--- src/rtl/pwm_fade_sequencer.sv ---
// pwm_fade_sequencer: drives the PWM core duty input with a timed
// ramp-up / hold / ramp-down / hold "breathing" profile. Timing advances
// only on the external tick strobe. Configuration is captured when a start
// is accepted, so the inputs may change freely while a sequence runs.
module pwm_fade_sequencer #(
  parameter int N  = 8,
  parameter int RW = 16
) (
  input  logic          clk_i,
  input  logic          reset_i,
  input  logic          tick_i,
  input  logic          start_i,
  input  logic          stop_i,
  input  logic [N-1:0]  cfg_min_i,
  input  logic [N-1:0]  cfg_max_i,
  input  logic [N-1:0]  cfg_step_i,
  input  logic [RW-1:0] cfg_rate_i,
  input  logic [RW-1:0] cfg_hold_i,
  input  logic          cfg_loop_i,
  output logic [N-1:0]  duty_out_o,
  output logic          busy_o,
  output logic          cycle_done_o,
  output logic          cfg_err_o,
  output logic [2:0]    state_out_o
);

  localparam logic [2:0] S_IDLE      = 3'd0;
  localparam logic [2:0] S_RAMP_UP   = 3'd1;
  localparam logic [2:0] S_HOLD_HIGH = 3'd2;
  localparam logic [2:0] S_RAMP_DOWN = 3'd3;
  localparam logic [2:0] S_HOLD_LOW  = 3'd4;

  logic [2:0]    state_q, state_d;
  logic [N-1:0]  duty_q, duty_d;
  logic [RW-1:0] rate_cnt_q, rate_cnt_d;
  logic [RW-1:0] hold_cnt_q, hold_cnt_d;
  logic [N-1:0]  min_q, min_d, max_q, max_d, step_q, step_d;
  logic [RW-1:0] rate_q, rate_d, hold_q, hold_d;
  logic          loop_q, loop_d;
  logic          busy_q, busy_d;
  logic          done_q, done_d;
  logic          err_q, err_d;

  // Saturating step values. The upward sum is one bit wider so it clamps
  // at max instead of wrapping; downward uses distance-to-min so it never
  // underflows below zero.
  logic [N:0]   up_sum;
  logic [N-1:0] up_val, dn_gap, dn_val;

  // Saturating next-duty candidates for both ramp directions
  always_comb begin
    up_sum = {1'b0, duty_q} + {1'b0, step_q};
    up_val = (up_sum >= {1'b0, max_q}) ? max_q : up_sum[N-1:0];
    dn_gap = duty_q - min_q;
    dn_val = (dn_gap <= step_q) ? min_q : (duty_q - step_q);
  end

  // Sequencer next-state logic; stop overrides everything, including start
  always_comb begin
    state_d    = state_q;
    duty_d     = duty_q;
    rate_cnt_d = rate_cnt_q;
    hold_cnt_d = hold_cnt_q;
    min_d      = min_q;
    max_d      = max_q;
    step_d     = step_q;
    rate_d     = rate_q;
    hold_d     = hold_q;
    loop_d     = loop_q;
    done_d     = 1'b0;
    err_d      = 1'b0;
    if (stop_i) begin
      state_d    = S_IDLE;
      duty_d     = '0;
      rate_cnt_d = '0;
      hold_cnt_d = '0;
    end else begin
      case (state_q)
        S_IDLE: begin
          if (start_i) begin
            if (cfg_min_i >= cfg_max_i) begin
              err_d = 1'b1;
            end else begin
              min_d      = cfg_min_i;
              max_d      = cfg_max_i;
              step_d     = (cfg_step_i == '0) ? N'(1) : cfg_step_i;
              rate_d     = cfg_rate_i;
              hold_d     = cfg_hold_i;
              loop_d     = cfg_loop_i;
              duty_d     = cfg_min_i;
              rate_cnt_d = '0;
              hold_cnt_d = '0;
              state_d    = S_RAMP_UP;
            end
          end
        end
        S_RAMP_UP: begin
          if (tick_i) begin
            if (rate_cnt_q == rate_q) begin
              rate_cnt_d = '0;
              duty_d     = up_val;
              if (up_val == max_q) begin
                hold_cnt_d = '0;
                state_d    = S_HOLD_HIGH;
              end
            end else begin
              rate_cnt_d = rate_cnt_q + 1'b1;
            end
          end
        end
        S_HOLD_HIGH: begin
          if (tick_i) begin
            if (hold_cnt_q == hold_q) begin
              rate_cnt_d = '0;
              state_d    = S_RAMP_DOWN;
            end else begin
              hold_cnt_d = hold_cnt_q + 1'b1;
            end
          end
        end
        S_RAMP_DOWN: begin
          if (tick_i) begin
            if (rate_cnt_q == rate_q) begin
              rate_cnt_d = '0;
              duty_d     = dn_val;
              if (dn_val == min_q) begin
                hold_cnt_d = '0;
                state_d    = S_HOLD_LOW;
              end
            end else begin
              rate_cnt_d = rate_cnt_q + 1'b1;
            end
          end
        end
        S_HOLD_LOW: begin
          if (tick_i) begin
            if (hold_cnt_q == hold_q) begin
              done_d     = 1'b1;
              rate_cnt_d = '0;
              state_d    = loop_q ? S_RAMP_UP : S_IDLE;
            end else begin
              hold_cnt_d = hold_cnt_q + 1'b1;
            end
          end
        end
        default: begin
          state_d = S_IDLE;
          duty_d  = '0;
        end
      endcase
    end
    busy_d = (state_d != S_IDLE);
  end

  // State and output registers
  always_ff @(posedge clk_i or posedge reset_i) begin
    if (reset_i) begin
      state_q    <= S_IDLE;
      duty_q     <= '0;
      rate_cnt_q <= '0;
      hold_cnt_q <= '0;
      min_q      <= '0;
      max_q      <= '0;
      step_q     <= '0;
      rate_q     <= '0;
      hold_q     <= '0;
      loop_q     <= 1'b0;
      busy_q     <= 1'b0;
      done_q     <= 1'b0;
      err_q      <= 1'b0;
    end else begin
      state_q    <= state_d;
      duty_q     <= duty_d;
      rate_cnt_q <= rate_cnt_d;
      hold_cnt_q <= hold_cnt_d;
      min_q      <= min_d;
      max_q      <= max_d;
      step_q     <= step_d;
      rate_q     <= rate_d;
      hold_q     <= hold_d;
      loop_q     <= loop_d;
      busy_q     <= busy_d;
      done_q     <= done_d;
      err_q      <= err_d;
    end
  end

  assign duty_out_o   = duty_q;
  assign busy_o       = busy_q;
  assign cycle_done_o = done_q;
  assign cfg_err_o    = err_q;
  assign state_out_o  = state_q;

endmodule

--- config.mk ---
export PLATFORM = asap7
export DESIGN_NAME = pwm_fade_sequencer
export DESIGN_NICKNAME = d
export VERILOG_FILES = /design/src/rtl/pwm_fade_sequencer.sv
export SDC_FILE = /design/constraint.sdc
export NUM_CORES = 1
export LEC_CHECK = 0
export BUFFER_PORTS_ARGS = -buffer_cell BUFx4_ASAP7_75t_R
export CORE_MARGIN = 2
export CORE_UTILIZATION = 54
export CORNER = BC
export DETAILED_ROUTE_END_ITERATION = 7
export GPL_ROUTABILITY_DRIVEN = 0
export GPL_TIMING_DRIVEN = 0
export PLACE_DENSITY_LB_ADDON = 0.05
export SETUP_SLACK_MARGIN = 40.0
export SYNTH_ARGS = -nofsm -noshare
export SYNTH_HDL_FRONTEND = slang
export SYNTH_SLANG_ARGS = --single-unit
--- constraint.sdc ---
# times in ps, capacitances in fF
create_clock -name clk_i -period 440 [get_ports clk_i]
set_input_delay 66 -clock clk_i [delete_from_list [all_inputs] [get_ports clk_i]]
set_output_delay 66 -clock clk_i [all_outputs]
set_load 2 [all_outputs]
Word level (Yosys, flattened, before mapping). Cells that the tools add are included.

Add/subtract/negate cells: 5. Multipliers: 0. Divide/modulo/power cells: 0. Magnitude comparators: 3. Equality and inequality tests: 21. Shift operators: 0. Muxes and demuxes: 52. Bitwise gates (word level): 2. Reductions and logical operators: 11.

Operators with widths (number): two-way mux 16 bit (16); two-way mux 8 bit (10); one-hot mux 16 bit (4 select lines) (1); one-hot mux 16 bit (3 select lines) (1); two-way mux 3 bit (13); adder 16 x 1 -> 16 bit (second input constant) (2); equality test 16 bit (2); one-hot mux 8 bit (4 select lines) (1); != test 3 bit (second input constant) (9); equality test 8 bit (2); subtractor 8 bit (2); one-hot mux 3 bit (5 select lines) (1); AND reduction 11 bit (1); adder 8 x 8 -> 9 bit (1); >= comparator 9 x 8 -> 1 bit (1); two-way mux 1 bit (9); != test 3 x 1 -> 1 bit (second input constant) (3); >= comparator 8 bit (1); <= comparator 8 bit (1); logical NOT 8 bit (1); AND reduction 7 bit (1); equality test 3 x 2 -> 1 bit (second input constant) (2); AND reduction 6 bit (1); nonzero test 5 bit (1); other kinds (9) (11).

Bits in registers: 103. Latch bits: 0. RAM bits: 0. Memory bits (read-only): 0. Output and inout port bits: 14. Logic and storage cells: 107. Memories kept: 0.

Longest topological paths before layout. Gate-level depths: netlist (run 1).

Depth in word-level cells: 10. Depth in mapped cells: 17. Gate-level depth less buffers: 15.

Worst setup path before layout (run 1). No wires, ideal clock.

Path kind: reg-to-reg. From: register duty_q[0], in the netlist duty_out_o[0]. To: register duty_q[0], in the netlist duty_out_o[0]. Library setup time: 14.7 ps. Arrival: 373.4 ps. Path slack: 51.8 ps. Stages on the path, launching flop included: 17. Path buffers: 2. Period minus slack after synthesis: 388.2 ps. Path through: DFFASRHQNx1 > BUFx2 > INVx1 > NOR2x1 > FAx1 > INVx1 > FAx1 > AO21x1 > AO221x1 > AO21x1 > AND4x1 > AND4x1 > AO21x1 > BUFx2 > AO32x1 > AO21x1 > AO211x2.

Longest elaborated chain between the ends: 7.

Ends and longest elaborated chain: from (decl) (line 34) `logic [N-1:0] duty_q, duty_d;`; from (signal assigned) (line 173) `duty_q <= duty_d;`; adder 8 x 8 -> 9 bit or subtractor 8 bit (tied branches) (line 52, 54); >= comparator 9 x 8 -> 1 bit or <= comparator 8 bit (tied branches) (line 53, 55); two-way mux 8 bit, on equally long branches (line 53, 55); two-way mux 8 bit, on equally long branches (line 99, 123); two-way mux 8 bit, on equally long branches (line 98, 122); one-hot mux 8 bit (4 select lines) (*) (line 78) `case (state_q)`; two-way mux 8 bit (*) (line 72) `if (stop_i) begin`.

Every way passes the cells marked *; elsewhere a longest branch is shown, timed or not. The select of a mux whose other input is x is not followed. A chain may end at the register's enable or synchronous reset.

Worst setup path in the final report (run 1). Ends and elaborated chain as after synthesis.

==> results of run 1 <==
[logic make-up after synthesis]
| group | after synthesis | share of synthesized area |
|---|---|---|
| AND/OR/NAND/NOR | 248 | 0.207 |
| AO/OA/AOI/OAI | 242 | 0.258 |
| buffers and inverters | 115 | 0.0612 |
| flip-flops | 103 | 0.350 |
| XOR/XNOR | 66 | 0.0950 |
| adder cells (fa/ha/maj) | 19 | 0.0283 |
| other | 1 | 0.000393 |
[registers in the layout, summed over array words and instances, names as in the netlist, 3 cells and up]
signal / flops
max_q: 8
step_q: 8
duty_out_o: 8
rate_cnt_q: 16
min_q: 8
hold_cnt_q: 16
hold_q: 16
rate_q: 16
state_out_o: 3
[through the flow]
stage	cells	utilization	setup WS, ps
after global routing	1099	0.647	38.8
after global placement	1074	0.629	19.3
after detailed placement	1077	0.634	18.0
after floorplan	896	-	51.8
final	1099	0.647	50.1
after CTS	1096	0.646	38.0
[power by group through the flow]
| stage | combinational [mW] | clock [mW] | sequential (mW) |
|---|---|---|---|
| global route | 1.94 | 0.218 | 0.632 |
| floorplan | 1.62 | 0 | 0.622 |
| detailed placement | 1.82 | 0 | 0.637 |
| CTS | 1.85 | 0.209 | 0.626 |
| global placement | 1.81 | 0 | 0.640 |
| finish | 1.87 | 0.207 | 0.623 |
[cell usage after synthesis, drive strengths merged (13+ instances only)]
master | n | share of area
AO21 | 36 | 0.028
OR2 | 22 | 0.017
BUF | 47 | 0.034
XOR2 | 28 | 0.040
XNOR2 | 38 | 0.055
OA211 | 19 | 0.020
DFFASRHQN | 103 | 0.35
AND3 | 21 | 0.016
NAND2 | 95 | 0.075
OR3 | 22 | 0.017
AOI21 | 13 | 0.014
INV | 68 | 0.027
OAI21 | 25 | 0.026
OA21 | 89 | 0.082
OR4 | 25 | 0.023
AND2 | 26 | 0.021
[path summary, 6_finish.rpt]
check                         startpoint             to  slack, ps  cells past startpoint
min in group asynchronous        reset_i      rate_q[3]         30                      2
max reg2reg                duty_out_o[0]  duty_out_o[0]         50                     16
min                              start_i      cfg_err_o         30                      2
min reg2reg                rate_cnt_q[3]  rate_cnt_q[3]         48                      1
max in group asynchronous        reset_i       max_q[2]        335                      4
max                        duty_out_o[0]  duty_out_o[0]         50                     16
[cell type report]
cell class,count,area (um2),share of cell area
clock buffers,11,1.27,0.00975
inverters,68,3.03,0.0233
repair buffers,83,9.04,0.0695
tie cells,103,4.51,0.0346
clock inverters,5,0.700,0.00538
multi-input cells,575,65.6,0.504
well taps,104,3.03,0.0233
plain buffers,47,3.91,0.0300
flip-flops and latches,103,39.0,0.300
[cell usage in the layout (no fill, tap or decap), types with 24 or more instances in the layout]
cell type	n
AND2x2	25
AO21x1	34
BUFx2	36
BUFx4	83
DFFASRHQNx1	103
INVx1	64
NAND2x1	95
OA21x2	89
OAI21x1	25
OR4x1	24
TIEHIx1	103
XNOR2x2	38
XOR2x2	28
[critical path, cell delays in order, from the launching register on]
cell and delay [ps]:
DFFASRHQNx1 42, BUFx3 21, INVx2 12, NOR2x1 11, FAx1 19, INVx1 15
FAx1 29, AO21x2 24, AO221x2 28, AO21x1 15, AND4x1 28, AND4x1 27
AO21x2 19, BUFx4f 21, AO32x1 28, AO21x1 18, AO211x2 20
[repair_timing]
action                                 CTS  global route
setup buffers                            3             3
setup endpoints to repair               18            17
hold buffers                             0             0
resized for setup                        4             5
endpoints found under the hold margin    0             0
pin swaps                                3             2
[routing by layer]
layer  routed length [um]  track usage  part of all wire  vias to the layer above
M7                      0            0                 0                        -
M2                    907        0.196              0.37                     4562
M6                      0            0                 0                        0
M5                     91       0.0251             0.037                        0
M3                   1270        0.185              0.51                      442
M4                    206       0.0166             0.083                       80
M1                      -            -                 -                     3052
==> flow_metrics.tcl, run 1 <==
set metrics [dict create \
    critPathRequiredTime_ps 480 \
    ys_dominant_reg_cell "DFFASRHQNx1" \
    cp_max_fo 10 \
    die_x_um 18.4 \
    via_count 8136 \
    drt_first_pass_iters 4 \
    fillers 1118 \
    combPwrFrac 0.693 \
    stdcell_area_um2 130 \
    ys_ff_latch 103 \
    p_leak_nw 72.6 \
    hold_ws_ps 29.7 \
    p_clk_frac 0.076 \
    gr-total-overflow 0 \
    slew_viol_final 0 \
    avgViaCountPerCell 7.40 \
    dpl_cell_area_um2 127 \
    pin_count 76 \
    grt_pass1_wl_um 3860 \
    fin_crit_sh 0.886 \
    p_total_mw 2.70 \
    grt_pass1_vias 7338 \
    ant_nets 0 \
    die_h_um 18.4 \
    clk_pin_slew_ps 24 \
    fp-row-count 52 \
    start_util 0.555 \
    core-area_um2 201 \
    dp_hpwl_um 1950 \
    ys_warn_count 1 \
    cts_tree "built" \
    synthCells 794 \
    rsz0062_at_grt "no" \
    syn_area_um2 111 \
    yosysSeqAreaShare 0.350 \
    setup_viol 0 \
    htree_levels 3 \
    power_frac_seq 0.231 \
    drc 0 \
    clockBufferDepth 2 \
    period_needed_ps 390 \
    avgSynthCellArea_um2 0.140 \
    fmax_mhz 2560 \
    ir_drop_mv 7.06 \
    crit_type "flop to flop" \
    wl_per_cell_um 2.25 \
    switching_share 0.421 \
    powerDensity_nw_per_um2 20800 \
    antenna_cells 0 \
    critPathLaunchType "flop" \
    clock-root-buffer "BUFx4" \
    status "complete, no violations" \
    finClkSkew_ps 4.21 \
    finalHoldViolations 0 \
    grt_max_degree 34 \
    tightestPinTransition_ps 65.1 \
    clk_latency_ps 51 \
    async_flop_share 1.00 \
    die-area_um2 337 \
    tns_ps 0 \
    net-switching-power_mw 1.14 \
    drive_above_1_share 0.411 \
    cp-end-kind "flop" \
    worstHoldPathType "input port to flop" \
    ys_types 44 \
    drt_wl_total_um 2480 \
    worstPathArrival_ps 430 \
    drv_cap 0 \
    fin_nets 1061 \
    io_buffers 74 \
    grt.total_usage 0.0872 \
    drt-initial-drc-count 181 \
    area_delta_synth_final_pct 16.8 \
    internal_power_mw 1.57 \
    cts.sinks 103 \
    cts_made_buffers 9 \
    worst_slew_margin_rel 0.797 \
]
Power figures use the tool's default switching activity.
==> inputs of run 2 (changes only) <==
--- a/config.mk
+++ b/config.mk
@@ -12,6 +12,7 @@
 export DETAILED_ROUTE_END_ITERATION = 7
 export GPL_ROUTABILITY_DRIVEN = 0
 export GPL_TIMING_DRIVEN = 0
+export MAX_ROUTING_LAYER = M5
 export PLACE_DENSITY_LB_ADDON = 0.05
 export SETUP_SLACK_MARGIN = 40.0
 export SYNTH_ARGS = -nofsm -noshare
==> run 2 against run 1 <==
  * Core utilization did not move
  * Critical path type unchanged
  * Register-to-register slack about the same
  * Sequential power barely moved
  * Clock power barely moved
  * Sequential share of layout area stayed put
  * Die area is the same
==> flow_metrics.tcl, run 2 (synthesized netlist as in run 1, its figures left out) <==
set metrics [dict create \
    tns_ps 0 \
    route.m3.wl_um 1250 \
    worstPathArrival_ps 431 \
    fin_nets 1061 \
    tightestPinTransition_ps 66.1 \
    seqCellArea_um2 39.0 \
    fin_ws_ps 49.6 \
    drt_first_pass_iters 4 \
    highest_layer "M5" \
    io_buffers 74 \
    mostFrequentLayoutCells "103 x DFFASRHQNx1, 103 x TIEHIx1, 95 x NAND2x1" \
    multi_input_area_um2 65.6 \
    core-area_um2 201 \
    drv_cap 0 \
    worst_slew_margin_rel 0.794 \
    status "complete, no violations" \
    dpl_cell_area_um2 127 \
    dr_wl_m4_um 203 \
    cts_made_buffers 9 \
    clockBufferDepth 2 \
    die_h_um 18.4 \
    slowest_delay_ps 42 \
    fillers 1118 \
    grt_pass1_wl_um 3850 \
    grt.total_usage 0.114 \
    worstHoldPathType "input port to asynchronous set/reset pin" \
    cts_tree "built" \
    drc 0 \
    fmax_mhz 2560 \
    area_delta_synth_final_pct 16.8 \
    place_ws_ps 17.9 \
    dp_hpwl_um 1950 \
    wl_m2_um 911 \
    htree_levels 3 \
    setup_viol 0 \
    antenna_cells 0 \
    ant_nets 0 \
    ir_drop_mv 7.05 \
    powerDensity_nw_per_um2 20800 \
    start_util 0.555 \
    clk_latency_ps 52 \
    crit_type "flop to flop" \
    path_cells "BUFx3 > INVx2 > NOR2x1 > FAx1 > INVx1 > FAx1 > AO21x2 > AO221x2 > AO21x1 > AND4x1 > AND4x1 > AO21x2 > BUFx4f > AO32x1 > AO21x1 > AO211x2" \
    grt_max_degree 34 \
    die_x_um 18.4 \
    drt-initial-drc-count 158 \
    rsz0062_at_grt "no" \
    finClkSkew_ps 4.57 \
    fin_crit_sh 0.887 \
    grt_pass1_vias 7367 \
    finalHoldViolations 0 \
    hold_buffers 0 \
    critPathRequiredTime_ps 481 \
    cts.sinks 103 \
    gr-total-overflow 0 \
    critPathLaunchType "flop" \
    clk_pin_slew_ps 23 \
    fp-row-count 52 \
    drive_above_1_share 0.411 \
    wl_per_cell_um 2.25 \
    period_needed_ps 390 \
    via_count 8107 \
    clock-root-buffer "BUFx4" \
    cp_slowest_cell "DFFASRHQNx1" \
    slew_viol_final 0 \
    drt_wl_total_um 2470 \
    stdcell_area_um2 130 \
    pin_count 76 \
    die-area_um2 337 \
    cp_max_fo 10 \
    p_leak_nw 72.6 \
    avgViaCountPerCell 7.38 \
    cp-end-kind "flop" \
]
[run 2: what timing repair did]
action / CTS / global route
resized for setup: 4 / 5
pin swaps: 3 / 2
setup buffers: 3 / 3
endpoints found under the setup margin: 18 / 17
endpoints found under the hold margin: 0 / 0
[run 2: worst paths after layout]
path,from,to,slack (ps),cells after the start
max,duty_out_o[0],duty_out_o[0],50,16
min,reset_i,rate_q[15],29,2
min in group clk_i,stop_i,state_out_o[2],30,2
min reg2reg,rate_cnt_q[3],rate_cnt_q[3],48,1
max reg2reg,duty_out_o[0],duty_out_o[0],50,16
max in group asynchronous,reset_i,step_q[2],334,4
[run 2: layout make-up]
type,count,area share
multi-input cells,575,0.504
flip-flops and latches,103,0.300
repair buffers,83,0.0695
tie cells,103,0.0346
plain buffers,47,0.0300
inverters,68,0.0233
well taps,104,0.0233
clock buffers,11,0.00975
clock inverters,5,0.00538
[run 2: power by group]
part | total [mW] | internal [mW] | switching (mW)
clock network | 0.206 | 0.0785 | 0.128
registers | 0.623 | 0.497 | 0.127
logic | 1.87 | 0.991 | 0.883
[run 2: critical path, delay by kind of cell, from the launching register on]
kind | cells | cell delay (ps)
flops | 1 | 42
compound gates | 7 | 151
buf+inv | 4 | 69
fa+ha+maj | 2 | 48
simple gates | 3 | 67
[run 2: per-stage QoR]
stage | cells | hold slack [ps] | utilization | power, mW
final | 1099 | 29.1 | 0.647 | 2.70
after detailed placement | 1077 | 47.8 | 0.634 | 2.46
after global placement | 1074 | 47.6 | 0.629 | 2.45
after floorplan | 896 | 45.0 | - | 2.24
after CTS | 1096 | 27.8 | 0.646 | 2.69
after global routing | 1099 | 25.0 | 0.647 | 2.79
[run 2: metal layers]
metal / GRT usage / vias up
M7: - / -
M6: - / 0
M5: 0.0289 / 0
M4: 0.0161 / 78
M3: 0.182 / 460
M2: 0.198 / 4517
M1: - / 3052
